**config.mk**
```make
export PLATFORM = asap7
export DESIGN_NAME = sine_meter
export DESIGN_NICKNAME = d
export VERILOG_FILES = /design/src/rtl/sine_meter.sv
export SDC_FILE = /design/constraint.sdc
export NUM_CORES = 1
export LEC_CHECK = 0
export ABC_AREA = 1
export ABC_CLOCK_PERIOD_IN_PS = 1290
export BUFFER_PORTS_ARGS = -buffer_cell BUFx4_ASAP7_75t_R
export CAP_MARGIN = 20
export CORE_MARGIN = 0.75
export CORE_UTILIZATION = 55
export CORNER = WC
export DETAILED_ROUTE_END_ITERATION = 8
export GPL_ROUTABILITY_DRIVEN = 0
export HOLD_SLACK_MARGIN = 15.0
export PLACE_DENSITY = 0.77
export SLEW_MARGIN = 40
export SYNTH_ARGS = -nofsm -noshare
export SYNTH_HDL_FRONTEND = slang
export SYNTH_SLANG_ARGS = --single-unit
export TNS_END_PERCENT = 20
```
**constraint.sdc**
```tcl
# times in ps, capacitances in fF
create_clock -name clk -period 1290 [get_ports clk]
set_input_delay 129 -clock clk [delete_from_list [all_inputs] [get_ports clk]]
set_output_delay 129 -clock clk [all_outputs]
set_load 5 [all_outputs]
```
**src/rtl/sine_meter.sv**
```systemverilog
// Sine waveform meter: rising midscale crossings with hysteresis, per-cycle period/peak/trough/amplitude.
// Optional SINE_METER_AVG_EN: report a 4-measurement average period and only every 4th result.
module sine_meter #(
    parameter int unsigned MID   = 128,
    parameter int unsigned HYST  = 16,
    parameter int unsigned CNT_W = 16
) (
    input  logic             clk,
    input  logic             rst,
    input  logic             sample_valid,
    input  logic [7:0]       sample,
    output logic [CNT_W-1:0] period,
    output logic [7:0]       peak,
    output logic [7:0]       trough,
    output logic [7:0]       amplitude,
    output logic             period_valid,
    output logic             locked,
    output logic             timeout
);

    localparam logic [7:0]       RISE    = 8'(MID + HYST);
    localparam logic [7:0]       FALL    = 8'(MID - HYST);
    localparam logic [CNT_W-1:0] CNT_MAX = '1;

    typedef enum logic [1:0] {IDLE, LOW_FIRST, HIGH, LOW} state_t;

    state_t           state, state_nxt;
    logic [CNT_W-1:0] cnt, cnt_nxt;
    logic [7:0]       run_max, run_max_nxt;
    logic [7:0]       run_min, run_min_nxt;
    logic             rise_c, fall_c, sat_c, meas_c;

    assign rise_c = (sample >= RISE);
    assign fall_c = (sample <= FALL);

    // State register
    always_ff @(posedge clk) begin
        if (rst) state <= IDLE;
        else     state <= state_nxt;
    end

    // Next-state logic; saturation overrides a coincident crossing
    always_comb begin
        state_nxt = state;
        if (sample_valid) begin
            case (state)
                IDLE:      if (fall_c) state_nxt = LOW_FIRST;
                LOW_FIRST: if (rise_c) state_nxt = HIGH;
                HIGH: begin
                    if (sat_c)       state_nxt = IDLE;
                    else if (fall_c) state_nxt = LOW;
                end
                LOW: begin
                    if (sat_c)       state_nxt = IDLE;
                    else if (rise_c) state_nxt = HIGH;
                end
                default:             state_nxt = IDLE;
            endcase
        end
    end

    // Event decode and next values of the running measurement
    always_comb begin
        sat_c       = sample_valid && (state == HIGH || state == LOW) && (cnt == CNT_MAX);
        meas_c      = sample_valid && (state == LOW) && rise_c && !sat_c;
        cnt_nxt     = cnt;
        run_max_nxt = run_max;
        run_min_nxt = run_min;
        if (sat_c) begin
            cnt_nxt     = '0;
            run_max_nxt = 8'd0;
            run_min_nxt = 8'd255;
        end else if (meas_c || (sample_valid && state == LOW_FIRST && rise_c)) begin
            cnt_nxt     = CNT_W'(1);
            run_max_nxt = sample;
            run_min_nxt = sample;
        end else if (sample_valid && (state == HIGH || state == LOW)) begin
            cnt_nxt     = cnt + CNT_W'(1);
            run_max_nxt = (sample > run_max) ? sample : run_max;
            run_min_nxt = (sample < run_min) ? sample : run_min;
        end
    end

`ifdef SINE_METER_AVG_EN
    localparam int unsigned SUM_W = CNT_W + 2;
    logic [SUM_W-1:0] sum;
    logic [1:0]       grp;
    logic [SUM_W-1:0] sum_tot;

    assign sum_tot = sum + SUM_W'(cnt);
`endif

    // Measurement and status registers
    always_ff @(posedge clk) begin
        if (rst) begin
            cnt          <= '0;
            run_max      <= 8'd0;
            run_min      <= 8'd255;
            period       <= '0;
            peak         <= 8'd0;
            trough       <= 8'd0;
            amplitude    <= 8'd0;
            period_valid <= 1'b0;
            locked       <= 1'b0;
            timeout      <= 1'b0;
`ifdef SINE_METER_AVG_EN
            sum          <= '0;
            grp          <= 2'd0;
`endif
        end else begin
            period_valid <= 1'b0;
            timeout      <= 1'b0;
            cnt          <= cnt_nxt;
            run_max      <= run_max_nxt;
            run_min      <= run_min_nxt;
            if (sat_c) begin
                timeout <= 1'b1;
                locked  <= 1'b0;
`ifdef SINE_METER_AVG_EN
                sum     <= '0;
                grp     <= 2'd0;
`endif
            end else if (meas_c) begin
`ifdef SINE_METER_AVG_EN
                if (grp == 2'd3) begin
                    period       <= CNT_W'(sum_tot >> 2);
                    peak         <= run_max;
                    trough       <= run_min;
                    amplitude    <= run_max - run_min;
                    period_valid <= 1'b1;
                    locked       <= 1'b1;
                    sum          <= '0;
                    grp          <= 2'd0;
                end else begin
                    sum <= sum_tot;
                    grp <= grp + 2'd1;
                end
`else
                period       <= cnt;
                peak         <= run_max;
                trough       <= run_min;
                amplitude    <= run_max - run_min;
                period_valid <= 1'b1;
                locked       <= 1'b1;
`endif
            end
        end
    end

endmodule

```
**asap7_excerpts/config.mk**
```make
# Excerpt of asap7/config.mk
# The design's config.mk overrides what is set with ?=.
export DONT_USE_CELLS          = *x1p*_ASAP7* *xp*_ASAP7*
export DONT_USE_CELLS          += SDF* ICG*
export IO_PLACER_H             ?= M4
export IO_PLACER_V             ?= M5
export PLACE_DENSITY ?= 0.60
export MIN_ROUTING_LAYER       ?= M2
export MIN_CLK_ROUTING_LAYER   ?= M4
export MAX_ROUTING_LAYER       ?= M7
```
**asap7_excerpts/tech.lef**
```lef
# Excerpt of asap7/lef/asap7_tech_1x_201209.lef
LAYER M2
  TYPE ROUTING ;
  DIRECTION HORIZONTAL ;
  WIDTH 0.018 ;
  PITCH 0.045 0.036 ;
END M2
LAYER M3
  TYPE ROUTING ;
  DIRECTION VERTICAL ;
  PITCH 0.036 ;
  WIDTH 0.018 ;
END M3
LAYER M4
  TYPE ROUTING ;
  DIRECTION HORIZONTAL ;
  PITCH 0.048 ;
  WIDTH 0.024 ;
END M4
LAYER M5
  TYPE ROUTING ;
  DIRECTION VERTICAL ;
  PITCH 0.048 ;
  WIDTH 0.024 ;
END M5
LAYER M6
  TYPE ROUTING ;
  DIRECTION HORIZONTAL ;
  PITCH 0.064 ;
  WIDTH 0.032 ;
END M6
LAYER M7
  TYPE ROUTING ;
  DIRECTION VERTICAL ;
  PITCH 0.064 ;
  WIDTH 0.032 ;
  TYPE ROUTING ;
  DIRECTION VERTICAL ;
END M7
# Excerpt of asap7/lef/asap7sc7p5t_28_R_1x_220121a.lef
SITE asap7sc7p5t
  CLASS CORE ;
  SIZE 0.054 BY 0.270 ;
END asap7sc7p5t
```
**asap7_excerpts/setRC.tcl**
```tcl
# Excerpt of asap7/setRC.tcl
# kohm/um and fF/um, for estimates until the routed wires are extracted.
set_layer_rc -layer M2 -resistance 4.62311E-02 -capacitance 1.84542E-01
set_layer_rc -layer M3 -resistance 3.63251E-02 -capacitance 1.53955E-01
set_layer_rc -layer M4 -resistance 2.03083E-02 -capacitance 1.89434E-01
set_layer_rc -layer M5 -resistance 1.93005E-02 -capacitance 1.71593E-01
set_layer_rc -layer M6 -resistance 1.18619E-02 -capacitance 1.76146E-01
set_layer_rc -layer M7 -resistance 1.25311E-02 -capacitance 1.47030E-01
set_wire_rc -signal -resistance 3.23151E-02 -capacitance 1.73323E-01
set_wire_rc -clock -resistance 5.13971E-02 -capacitance 1.44549E-01
```
**asap7_excerpts/cells.lib**
```liberty
/* An excerpt, not the whole library; the values are those that the flow read. Cells: for some kinds
   of gate, the type with the most total area after synthesis of the first run. It also covers part
   of the worst setup path after layout of the first run. Some of that path's arcs have their delay
   table, with only the index points near the path's slews and loads. Of an arc's conditions, only
   those that set its delay on the path are kept. Further tables are examples, with their first few
   index points only. Units and nominal conditions, the same in each file, are given once.
   Everything else is left out. */
/* asap7/lib/NLDM/asap7sc7p5t_AO_RVT_SS_nldm_211120.lib.gz */
library (asap7sc7p5t_AO_RVT_SS_nldm_211120) {
  delay_model : table_lookup;
  capacitive_load_unit (1,ff);
  leakage_power_unit : "1pW";
  time_unit : "1ps";
  voltage_unit : "1V";
  input_threshold_pct_fall : 50;
  input_threshold_pct_rise : 50;
  nom_temperature : 100;
  nom_voltage : 0.63;
  output_threshold_pct_fall : 50;
  output_threshold_pct_rise : 50;
  slew_lower_threshold_pct_fall : 10;
  slew_lower_threshold_pct_rise : 10;
  slew_upper_threshold_pct_fall : 90;
  slew_upper_threshold_pct_rise : 90;
  operating_conditions (PVT_0P63V_100C) {
    process : 1;
    temperature : 100;
    voltage : 0.63;
  }
  lu_table_template (delay_template_7x7_x1) {
    variable_1 : input_net_transition;
    variable_2 : total_output_net_capacitance;
  }
  cell (AOI211x1_ASAP7_75t_R) {
    area : 0.17496;
    leakage_power () {
      value : 1473.67;
    }
    pin (Y) {
      direction : output;
      function : "(!A1 * !B * !C) + (!A2 * !B * !C)";
      timing () {
        related_pin : "B";
        timing_sense : negative_unate;
        timing_type : combinational;
        when : "(!A1 * A2 * !C)";
        cell_rise (delay_template_7x7_x1) {
          index_1 ("10, 20, 40");
          index_2 ("0.72, 1.44, 2.88");
          values ( \
            "20.5107, 27.4455, 41.1606", \
            "22.7881, 29.7859, 43.5676", \
            "26.772, 34.2965, 48.1468" \
          );
        }
      }
    }
    pin (A1) {
      direction : input;
      capacitance : 0.760731;
    }
    pin (A2) {
      direction : input;
      capacitance : 0.842862;
    }
    pin (B) {
      direction : input;
      capacitance : 0.820116;
    }
    pin (C) {
      direction : input;
      capacitance : 0.904409;
    }
  }
}
/* asap7/lib/NLDM/asap7sc7p5t_INVBUF_RVT_SS_nldm_220122.lib.gz */
library (asap7sc7p5t_INVBUF_RVT_SS_nldm_211120) {
  lu_table_template (delay_template_7x7_x1) {
    variable_1 : input_net_transition;
    variable_2 : total_output_net_capacitance;
  }
  cell (BUFx16f_ASAP7_75t_R) {
    area : 0.32076;
    pin (Y) {
      direction : output;
      function : "A";
      timing () {
        related_pin : "A";
        timing_sense : positive_unate;
        timing_type : combinational;
        cell_rise (delay_template_7x7_x1) {
          index_1 ("10, 20, 40, 80, 160");
          index_2 ("11.52, 23.04, 46.08, 92.16");
          values ( \
            "28.2967, 34.0509, 44.3904, 64.2021", \
            "32.1328, 37.8355, 48.1727, 67.9728", \
            "39.1136, 44.8401, 55.1821, 74.9987", \
            "49.8418, 55.8345, 66.3471, 86.0298", \
            "64.87, 70.9935, 81.7401, 101.463" \
          );
        }
      }
    }
    pin (A) {
      direction : input;
      capacitance : 2.1762;
    }
  }
}
/* asap7/lib/NLDM/asap7sc7p5t_OA_RVT_SS_nldm_211120.lib.gz */
library (asap7sc7p5t_OA_RVT_SS_nldm_211120) {
  lu_table_template (delay_template_7x7_x1) {
    variable_1 : input_net_transition;
    variable_2 : total_output_net_capacitance;
  }
  cell (OAI21x1_ASAP7_75t_R) {
    area : 0.11664;
    pin (Y) {
      direction : output;
      function : "(!A1 * !A2) + (!B)";
      timing () {
        related_pin : "A2";
        timing_sense : negative_unate;
        timing_type : combinational;
        cell_fall (delay_template_7x7_x1) {
          index_1 ("40, 80, 160");
          index_2 ("2.88, 5.76");
          values ( \
            "29.7873, 42.5537", \
            "38.1555, 52.697", \
            "50.472, 68.7485" \
          );
        }
      }
    }
    pin (A1) {
      direction : input;
      capacitance : 1.02824;
    }
    pin (A2) {
      direction : input;
      capacitance : 0.874367;
    }
    pin (B) {
      direction : input;
      capacitance : 1.16756;
    }
  }
}
/* asap7/lib/NLDM/asap7sc7p5t_SEQ_RVT_SS_nldm_220123.lib */
library (asap7sc7p5t_SEQ_RVT_SS_nldm_220123) {
  lu_table_template (delay_template_7x7) {
    variable_1 : input_net_transition;
    variable_2 : total_output_net_capacitance;
  }
  power_lut_template (passive_power_template_7x1) {
    variable_1 : input_transition_time;
  }
  cell (DFFHQNx1_ASAP7_75t_R) {
    area : 0.2916;
    leakage_power () {
      value : 3148.24;
    }
    pin (QN) {
      direction : output;
      function : "IQN";
      timing () {
        related_pin : "CLK";
        timing_sense : non_unate;
        timing_type : rising_edge;
        cell_rise (delay_template_7x7) {
          index_1 ("10, 20, 40, 80");
          index_2 ("2.88, 5.76");
          values ( \
            "90.8545, 111.962", \
            "94.5251, 115.641", \
            "101.323, 122.435", \
            "111.686, 132.8" \
          );
        }
      }
    }
    pin (CLK) {
      direction : input;
      capacitance : 0.446638;
      internal_power () {
        when : "(!D * !QN)";
        fall_power (passive_power_template_7x1) {
          index_1 ("5, 10");
          values ( \
            "0.451302, 0.449199" \
          );
        }
      }
    }
    pin (D) {
      direction : input;
      capacitance : 0.524726;
    }
    ff (IQN,IQNN) {
      clocked_on : "CLK";
      next_state : "!D";
    }
  }
}
/* asap7/lib/NLDM/asap7sc7p5t_SIMPLE_RVT_SS_nldm_211120.lib.gz */
library (asap7sc7p5t_SIMPLE_RVT_SS_nldm_211120) {
  lu_table_template (delay_template_7x7_x1) {
    variable_1 : input_net_transition;
    variable_2 : total_output_net_capacitance;
  }
  cell (NOR2x1_ASAP7_75t_R) {
    area : 0.08748;
    leakage_power () {
      value : 1352.53;
    }
    pin (Y) {
      direction : output;
      function : "(!A * !B)";
      timing () {
        related_pin : "B";
        timing_sense : negative_unate;
        timing_type : combinational;
        cell_fall (delay_template_7x7_x1) {
          index_1 ("40, 80");
          index_2 ("0.72, 1.44");
          values ( \
            "20.5977, 25.8017", \
            "27.8939, 35.2207" \
          );
        }
      }
    }
    pin (A) {
      direction : input;
      capacitance : 0.940205;
    }
    pin (B) {
      direction : input;
      capacitance : 0.955654;
    }
  }
}
```
# Use of the excerpt's cells after synthesis of the first run
# synth_cell_usage
cell	n	area_um2
DFFHQNx1	77	22.453
NOR2x1	74	6.474
AOI211x1	24	4.199
OAI21x1	21	2.449
other types (27)	308	28.227
total	504	63.802

# Slew, load and delay along the final worst setup path of the first run
# Loads are pin plus wire capacitance. Wire resistance can move a delay away from a plain table lookup.
# layout_launch
kind	register to register
launch_clock_arrival_ps	89.9
# layout_arcs
cell	arc	edges	wire_delay_in_ps	input_transition_ps	load_cap_fF	arc_delay_ps	t_out_ps
DFFHQNx1	CLK->QN	rise->rise	0.0	34.1	5.49	118.3	208.2
NOR2x2	A->Y	rise->fall	0.3	96.1	3.56	44.2	252.7
NAND2x2	A->Y	fall->rise	0.3	44.4	2.52	32.2	285.2
NOR2x2	A->Y	rise->fall	0.2	34.6	4.83	31.1	316.5
NAND2x1	B->Y	fall->rise	0.4	35.9	2.09	32.3	349.2
OAI21x1	A2->Y	rise->fall	0.2	40.9	3.25	31.5	380.9
NOR2x2	B->Y	fall->rise	0.2	43.8	15.48	68.4	449.6
BUFx5	A->Y	rise->rise	2.4	124.7	7.56	70.2	522.2
BUFx16f	A->Y	rise->rise	2.0	35.6	26.34	42.0	566.2
BUFx16f	A->Y	rise->rise	7.6	42.6	25.15	44.2	618.0
NOR2x1	B->Y	rise->fall	6.9	40.2	1.02	22.8	647.7
AOI211x1	B->Y	fall->rise	0.1	22.1	0.71	23.1	670.8
# layout_path_end
t_arrival_ps	670.9
t_required_ps	1355.2
slack_ps	684.3

==> metrics.txt, run 1 <==
H-tree lvl count=3; logic gate share of total power=14.2%; vias in the first global route=3780; final hold violations=0; minimum clock period=606 ps; initial core utilization=between 50% and 60%; leak pwr=974 nW; Vias/cell=6.24; Pins Over Slew Limit=0; YS warnings=1; most frequent cells in the layout=INVx1 (80), DFFHQNx1 (77), NOR2x1 (74); DR vias=3926; slew margin rel.=45.7%; die height=12.3 um; Hold Path Origin=amplitude[4]; Gate Count Post-Synth=504; post-CTS resize count=0; number of port buffers=53; Total GRT Usage=8.84%; main area contributors after synthesis=DFFHQNx1 (35%), NOR2x1 (10%), AOI211x1 (6.6%), AOI21x1 (6.6%), NAND2x1 (5.9%); multi-input logic area=35.0 um2; post-synth top area cell=DFFHQNx1; Worst Tran Pin Value=around 170 ps; setup_tns=0 ps; Reg-to-Reg End=peak[3]; share of cells above drive strength 1=29.0%; DP Cell Count=around 610; Post-DRT Antenna Nets=0; commonest non-fill, non-tap cell in the layout=INVx1; Seq/Total Area, Yosys=35.2%; DR pass1 iterations=3; Net Count, Synth=between 500 and 600; Sw Ratio=26.1%; area of the die=151 um2; first-pass GRT wire length=1730 um; Post-route DRC=0; Max Cap Viol=0; Mapped Area=about 64 um2; Netlist cell types=31; status=complete, no violations; Register Area=22.5 um2; # Post-CTS Setup Buffers=0; Crit path required time=1355 ps; RSZ-0062 raised after global routing=false; IO Pins=54; Hold Path Stages=1; Setup WS pre-CTS=651 ps; row cnt=39; Reg power frac=roughly 53%; switching power of the nets=0.0000290 W; fmax=1.65 GHz; Starting DRT DRC Count=62; Synth top area share=between 30% and 40%; FF-to-FF setup slack=684 ps; synthesized flop and latch total=77; clock tree sinks=77; drt total wl=1030 um; Clock Tree Root=BUFx4; R2R cell count=11; Final Net Count=560; setup slack after layout=just under 700 ps; Clock transition at path regs=36 ps; Area growth, synth to finish=12.5%; wire length per cell=roughly 1.6 um; DP Wirelength=801 um; kind of critical path=register to register; Post-Syn Area per Cell=0.127 um2; clock skew=6.50 ps; Clock Path Buffers=2; Clock power frac=32.6%; die width=12.3 um; Pint=0.0000808 W; WHS Endpoint=amplitude[4]; Peak VDD IR=0.928 mV; Critical Path Fanout Max=28; Cell Count, Final, Fillers Out=roughly 630; # diodes=0; Clock Latency Late Sink=~90 ps; Setup-failing EPs final=0; CTS tree=built; CTS Hold Bufs=0; Crit. End Element=register; CTS buffer count=9; Final Cycle Share=47.0%; core area=113 um2; Worst Path Arrival=671 ps; largest net degree at the start of global routing=58; power density cells=1540 mW/mm2; Overflow after GRT=0; reg2reg start=cnt[0]; Startpoint Class=register; Hold WC Path Type=register to register; fill cell count=624
-- metrics by stage --
step                area (um2)  total power (W)  utilization (%)  hold slack [ps]
detailed placement        69.4        0.0000769             61.3             80.9
CTS                       71.1         0.000111             62.8             81.2
global route              71.7         0.000114             63.4             82.3
global placement          69.0        0.0000765             61.0             78.6
finish                    71.7         0.000111             63.4             80.8
floorplan                 63.8        0.0000753                -             75.7
-- layout make-up --
class | count | area share (%)
Inverter | 83 | 5.14
Clock inverter | 2 | 0.244
Clock buffer | 13 | 2.11
Sequential cell | 77 | 31.3
Multi-Input combinational cell | 315 | 48.8
Tap cell | 78 | 3.17
Timing Repair Buffer | 61 | 9.21
-- cell families (layout without fill, tap and decap cells) --
| logic type | Yosys count | in the layout | synth area share (%) |
|---|---|---|---|
| buffers and inverters | 112 | 159 | 9.89 |
| adders and majority gates | 5 | 5 | 1.26 |
| DFF | 77 | 77 | 35.2 |
| xor gates and xnor gates | 26 | 26 | 6.54 |
| and+or+nand+nor | 173 | 173 | 25.5 |
| AOI/OAI and AO/OA | 111 | 111 | 21.6 |
-- metal layers --
| metal | part of all wire (%) | up-vias | track usage, % | routed length, um |
|---|---|---|---|---|
| M1 | - | 1650 | - | - |
| M2 | 44 | 2107 | 21.4 | 449 |
| M3 | 48 | 138 | 16.8 | 492 |
| M4 | 6.1 | 31 | 2.85 | 63 |
| M5 | 2.3 | 0 | 2.31 | 24 |
| M6 | 0 | 0 | 0 | 0 |
| M7 | 0 | - | 0 | 0 |
-- worst max-delay path by stage --
| stage | start | slack, ps | endpoint | cells after the start |
|---|---|---|---|---|
| after floorplan | sample[4] | 825 | run_max[6] | 9 |
| after global placement | sample_valid | 661 | trough[3] | 9 |
| after detailed placement | sample_valid | 651 | trough[1] | 9 |
| after CTS | cnt[0] | 682 | peak[3] | 9 |
| after global routing | cnt[4] | 655 | trough[1] | 11 |
| final | cnt[0] | 684 | peak[3] | 11 |
-- power by group through the flow --
stage / Combinational [W] / Sequential [W] / Clock [W]
after floorplan: 0.0000150 / 0.0000602 / 0
after global routing: 0.0000166 / 0.0000589 / 0.0000383
after CTS: 0.0000158 / 0.0000589 / 0.0000364
after detailed placement: 0.0000158 / 0.0000611 / 0
after global placement: 0.0000154 / 0.0000611 / 0
final: 0.0000158 / 0.0000589 / 0.0000361
-- critical path, stage by stage (launching register included) --
cell and delay (ps):
DFFHQNx1 118, NOR2x2 44, NAND2x2 32, NOR2x2 31, NAND2x1 32, OAI21x1 32
NOR2x2 68, BUFx5 70, BUFx16f 42, BUFx16f 44, NOR2x1 23, AOI211x1 23
-- state kept, by name (all words and copies together) (netlist names) --
register,count
state,2
peak,8
period,16
run_min,8
amplitude,8
period_valid,1
cnt,16
trough,8
locked,1
run_max,8
timeout,1
-- synth_stat cells --
master     n
BUFx4f     3
INVx2      2
XOR2x2    11
NAND3x1    5
AND4x1     2
INVx1     80
NAND2x1   43
NAND2x2    2
OA211x2    1
AOI211x1  24
OR2x2      3
DFFHQNx1  77
AND2x4     1
MAJx2      3
BUFx2     16
OR3x1      1
OAI21x1   21
AND3x1    12
NOR3x1     3
OR4x1      1
FAx1       2
OA21x2    19
AO21x1    10
BUFx3      6
BUFx6f     4
NOR2x2     6
NOR2x1    74
AND2x2    20
XNOR2x2   15
AOI21x1   36
INVx3      1
(Power assumes the default switching activity.)
==> inputs of run 2 (changes only) <==
--- a/config.mk
+++ b/config.mk
@@ -6,7 +6,7 @@
 export NUM_CORES = 1
 export LEC_CHECK = 0
 export ABC_AREA = 1
-export ABC_CLOCK_PERIOD_IN_PS = 1290
+export ABC_CLOCK_PERIOD_IN_PS = 580
 export BUFFER_PORTS_ARGS = -buffer_cell BUFx4_ASAP7_75t_R
 export CAP_MARGIN = 20
 export CORE_MARGIN = 0.75
==> constraint.sdc (replaced) <==
# times in ps, capacitances in fF
create_clock -name clk -period 580 [get_ports clk]
set_input_delay 58 -clock clk [delete_from_list [all_inputs] [get_ports clk]]
set_output_delay 58 -clock clk [all_outputs]
set_load 5 [all_outputs]
==> run 2 against run 1 <==
Cell area grew 0.65%. Clock power grew 150%. Critical path depth shrank 2. First-iteration DRC count shrank 31%. Non-clock buffer count grew 9. Sequential power grew 120%. Worst setup slack lost 620 ps. Global-route usage grew 0.051 points. Hold slack lost 62 ps. Largest cell class unchanged. Highest routed layer unchanged.
==> metrics.txt, run 2 (same netlist as run 1, synthesis figures left out) <==
Setup-failing EPs final=0 (unchanged); H-tree lvl count=3 (unchanged); total power=0.000255 W (+130%); WL M2=434 um (-3.3%); share of cells above drive strength 1=30.3% (+1.3 points); clock skew=6.75 ps (+0.254 ps); drt total wl=1030 um (-0.39%); Final Cycle Share=88.1% (+41 points); Final Net Count=569 (+1.6%); die height=12.3 um (unchanged); Hold WC Path Type=input port to register; Crit. End Element=register; CTS tree=built; Total GRT Usage=8.89% (+0.051 points); DP Wirelength=800 um (about the same); IO Pins=54 (unchanged); wire length per cell=1.60 um (-1.9%); first-pass GRT wire length=1700 um (-1.5%); CTS buffer count=9 (unchanged); Post-DRT Antenna Nets=0 (unchanged); row cnt=39 (unchanged); initial core utilization=56.4% (unchanged); DR WL M4=68 um (+7.9%); status=complete, no violations; vias in the first global route=3775 (-0.13%); WL M3=491 um (-0.20%); Clock Tree Root=BUFx4; Vias/cell=6.26 (+0.37%); DR pass1 iterations=3 (unchanged); die width=12.3 um (unchanged); fill cell count=611 (-2.1%); area of the die=151 um2 (unchanged); # Post-CTS Setup Buffers=0 (unchanged); Post-route DRC=0 (unchanged); core area=113 um2 (unchanged); Max Cap Viol=0 (unchanged); Crit path required time=648 ps (-707 ps); setup_tns=0 ps (unchanged); kind of critical path=register to register; top layer in use=M5; Clock transition at path regs=37 ps (about the same); Startpoint Class=register; Pins Over Slew Limit=0 (unchanged); Largest regs=cnt x16, period x16; Finished Core Util=63.8% (+0.41 points); leak pwr=963 nW (-1.1%); DR vias=4003 (+2.0%); most frequent cells in the layout=INVx1 (80), DFFHQNx1 (77), NOR2x1 (74); Clock Path Buffers=2 (unchanged); commonest non-fill, non-tap cell in the layout=INVx1; largest net degree at the start of global routing=28 (-52%); Critical Path Fanout Max=21 (-25%); final hold violations=0 (unchanged); Overflow after GRT=0 (unchanged); post-CTS resize count=0 (unchanged); Starting DRT DRC Count=43 (-31%); fmax=1.96 GHz (+19%); number of port buffers=53 (unchanged); RSZ-0062 raised after global routing=false; Clock Latency Late Sink=94 ps (+2 ps); minimum clock period=511 ps (-94.6 ps); # diodes=0 (unchanged); Area growth, synth to finish=13.2%; slew margin rel.=48.7% (+3.0 points); Worst Tran Pin Value=164 ps (-9.46 ps); clock tree sinks=77 (unchanged); Peak VDD IR=2.35 mV (+150%); power density cells=3530 mW/mm2 (+130%); Worst Path Arrival=579 ps (-92 ps)
## run 2: changes by cell type in the layout (fill, tap and decap cells not counted)
cell and delta:
BUFx3 +1, BUFx4f -1, BUFx2 +10, BUFx10 -1
BUFx6f +1, INVx3 +2, BUFx24 +1, BUFx5 -1
BUFx16f -2
## run 2: worst max-delay path: stages, from the launching register on
cell	delay [ps]
DFFHQNx1	118
NOR2x2	43
NAND2x2	31
NOR2x2	31
NAND2x1	32
OAI21x1	32
NOR2x2	49
BUFx3	83
NOR2x1	34
AOI211x1	25
## run 2: final timing paths
check | start | end | slack, ps | cells after the start
hold / removal | sample[7] | run_min[7] | 19 | 3
setup reg to reg | cnt[0] | trough[1] | 69 | 9
hold reg to reg | amplitude[0] | amplitude[0] | 80 | 1
setup / recovery | cnt[0] | trough[1] | 69 | 9
## run 2: metrics by stage
step	cell area, um2	worst slack [ps]	hold WS [ps]	cells
2_1_floorplan	63.8	124	75.7	504
6_report	72.2	68.9	19.1	639
3_5_place_dp	69.8	78.4	80.1	617
4_1_cts	72.1	70.4	15.5	638
3_3_place_gp	69.6	91.2	79.1	615
5_1_grt	72.2	48.3	15.3	639
## run 2: power breakdown
group,internal (W),switching [W],total (W),leakage [nW]
combinational,0.0000156,0.0000192,0.0000355,727
clock,0.0000449,0.0000444,0.0000893,34.9
sequential,0.000126,0.00000343,0.000130,201
total,0.000187,0.0000670,0.000255,963
## run 2: area by class of cell
type	instances	area [um2]	share of cell area, %
multi-input combinational	315	35.0	48.5
clock buffer	12	1.63	2.26
sequential	77	22.5	31.1
inverter	83	3.69	5.11
clock inverter	4	0.321	0.444
tap	78	2.27	3.15
timing repair buffer	70	6.81	9.43
## run 2: metal layers
layer / vias to the layer above / global-route usage, %
M7: - / 0
M6: 0 / 0
M3: 131 / 16.9
M4: 37 / 2.42
M2: 2165 / 20.9
M5: 0 / 3.42
M1: 1670 / -
## run 2: repair_timing
action | CTS | global route
hold endpoints to repair | 17 | 1
hold buffers | 5 | 1
endpoints found under the setup margin | 0 | 0
==> inputs of run 3 (changes only) <==
--- a/config.mk
+++ b/config.mk
@@ -15,7 +15,7 @@
 export DETAILED_ROUTE_END_ITERATION = 8
 export GPL_ROUTABILITY_DRIVEN = 0
 export HOLD_SLACK_MARGIN = 15.0
-export PLACE_DENSITY = 0.77
+export PLACE_DENSITY_LB_ADDON = 0.1
 export SLEW_MARGIN = 40
 export SYNTH_ARGS = -nofsm -noshare
 export SYNTH_HDL_FRONTEND = slang
==> run 3 against run 2 <==
Clock power shrank 3.4%. Worst setup slack lost 4.0 ps. Combinational power is essentially flat. Clock skew grew 0.89 ps. Clock-buffer cell count is the same. Cell area grew 0.10%. Power shrank 1.2%. Non-clock buffer count grew 1. Largest power group unchanged. Register-to-register slack lost 4 ps. Critical path type unchanged. Via count is essentially flat. Die area is the same.
==> metrics.txt, run 3 (same netlist as run 1, synthesis figures left out) <==
status=complete, no violations; Final Cycle Share=88.8% (+0.69 points); total power=0.000252 W (-1.2%); Clock transition at path regs=40 ps (+2 ps); Largest regs=cnt x16, period x16; CTS tree=built; share of cells above drive strength 1=30.4% (+0.12 points); Crit path required time=647 ps (about the same); multi-input logic area=35.0 um2 (unchanged); vias in the first global route=3717 (-1.5%); Post-route DRC=0 (unchanged); Final Net Count=570 (+0.18%); fill cell count=599 (-2.0%); clock skew=7.64 ps (+0.889 ps); Clock Path Buffers=2 (unchanged); Finished Cell Area=72.3 um2 (+0.10%); DR vias=4002 (-0.025%); minimum clock period=515 ps (+4.01 ps); Critical Path Fanout Max=19 (-9.5%); kind of critical path=register to register; slew margin rel.=45.5% (-3.2 points); die height=12.3 um (unchanged); # diodes=0 (unchanged); Hold WC Path Type=input port to register; Setup-failing EPs final=0 (unchanged); RSZ-0062 raised after global routing=false; Post-DRT Antenna Nets=0 (unchanged); Worst Setup SP=cnt[0]; drt total wl=1040 um (+1.6%); CTS buffer count=9 (unchanged); # Post-CTS Setup Buffers=0 (unchanged); most frequent cells in the layout=INVx1 (80), DFFHQNx1 (77), NOR2x1 (74); Hold Path Origin=rst; Vias/cell=6.25 (-0.18%); Crit. End Element=register; Worst Path Arrival=582 ps (+3 ps); initial core utilization=56.4% (unchanged); Starting DRT DRC Count=67 (+56%); Pins Over Slew Limit=0 (unchanged); first-pass GRT wire length=1730 um (+1.7%); Worst Tran Pin Value=174 ps (+10.3 ps); Startpoint Class=register; Max Cap Viol=0 (unchanged); reg2reg start=cnt[0]; Register Area=22.5 um2 (unchanged); H-tree lvl count=3 (unchanged); commonest non-fill, non-tap cell in the layout=INVx1; post-CTS resize count=0 (unchanged); Placed Area=69.9 um2 (+0.15%); Reg-to-Reg End=period[7]; final hold violations=0 (unchanged); DR pass1 iterations=3 (unchanged); Total GRT Usage=8.98% (+0.087 points); number of port buffers=53 (unchanged); fmax=1.94 GHz (-0.78%); wire length per cell=1.63 um (+1.4%); core area=113 um2 (unchanged); clock tree sinks=77 (unchanged); area of the die=151 um2 (unchanged); hold_ws=23.2 ps (+4.15 ps); power density cells=3480 mW/mm2 (-1.3%); die width=12.3 um (unchanged); Area growth, synth to finish=13.3%; largest net degree at the start of global routing=31 (+11%); Hold Path Stages=3 (unchanged); leak pwr=969 nW (+0.69%); Clock Latency Late Sink=95 ps (about the same); FF-to-FF setup slack=65 ps (-4 ps); row cnt=39 (unchanged); setup_tns=0 ps (unchanged); R2R cell count=9 (unchanged); DP Wirelength=810 um (+1.2%); Clock Tree Root=BUFx4; Peak VDD IR=2.34 mV (-0.24%); WHS Endpoint=period[4]; Overflow after GRT=0 (unchanged); IO Pins=54 (unchanged)
-- run 3: final cells by class --
type                    instances  area share, %
repair buffers                 71           9.66
well taps                      78           3.15
clock inverters                 4          0.444
clock buffers                  12           2.12
flip-flops and latches         77           31.1
inverters                      83           5.10
multi-input cells             315           48.5
-- run 3: worst max-delay path, stage by stage (launching register included) --
cell and delay [ps]:
DFFHQNx1 118, NOR2x2 43, NAND2x2 32, NOR2x2 30, NAND2x1 31, OAI21x1 32
NOR2x2 72, BUFx6f 68, NOR2x1 26, AOI211x1 23
-- run 3: per-stage QoR --
stage | util (%) | cells | setup WS (ps)
after floorplan | - | 504 | 124
after global placement | 61.6 | 615 | 86.1
after detailed placement | 61.8 | 617 | 76.8
after CTS | 63.8 | 638 | 69.6
after global routing | 63.9 | 640 | 38.5
final | 63.9 | 640 | 64.9
-- run 3: layer usage --
layer | vias to the layer above | wire (um) | GRT usage [%]
M2 | 2154 | 439 | 20.3
M6 | 0 | 0 | 0
M4 | 39 | 57 | 2.50
M1 | 1671 | - | -
M5 | 0 | 33 | 3.22
M7 | - | 0 | 0
M3 | 138 | 511 | 17.9
-- run 3: where the power goes --
group / switching (W) / total [W] / internal (W)
combinational: 0.0000192 / 0.0000356 / 0.0000156
clock: 0.0000450 / 0.0000863 / 0.0000413
sequential: 0.00000344 / 0.000130 / 0.000126
-- run 3: how the worst max path moves through the flow --
| stage | endpoint | slack, ps | cells after the start |
|---|---|---|---|
| after floorplan | amplitude[7] | 124 | 10 |
| final | period[7] | 65 | 9 |
| after global placement | period[12] | 86 | 9 |
| after global routing | period[9] | 38 | 9 |
| after CTS | period[7] | 70 | 9 |
| after detailed placement | period[6] | 77 | 9 |
-- run 3: repair_timing --
item / CTS / global route
hold buffers: 5 / 2
endpoints found under the hold margin: 11 / 2
endpoints found under the setup margin: 0 / 0
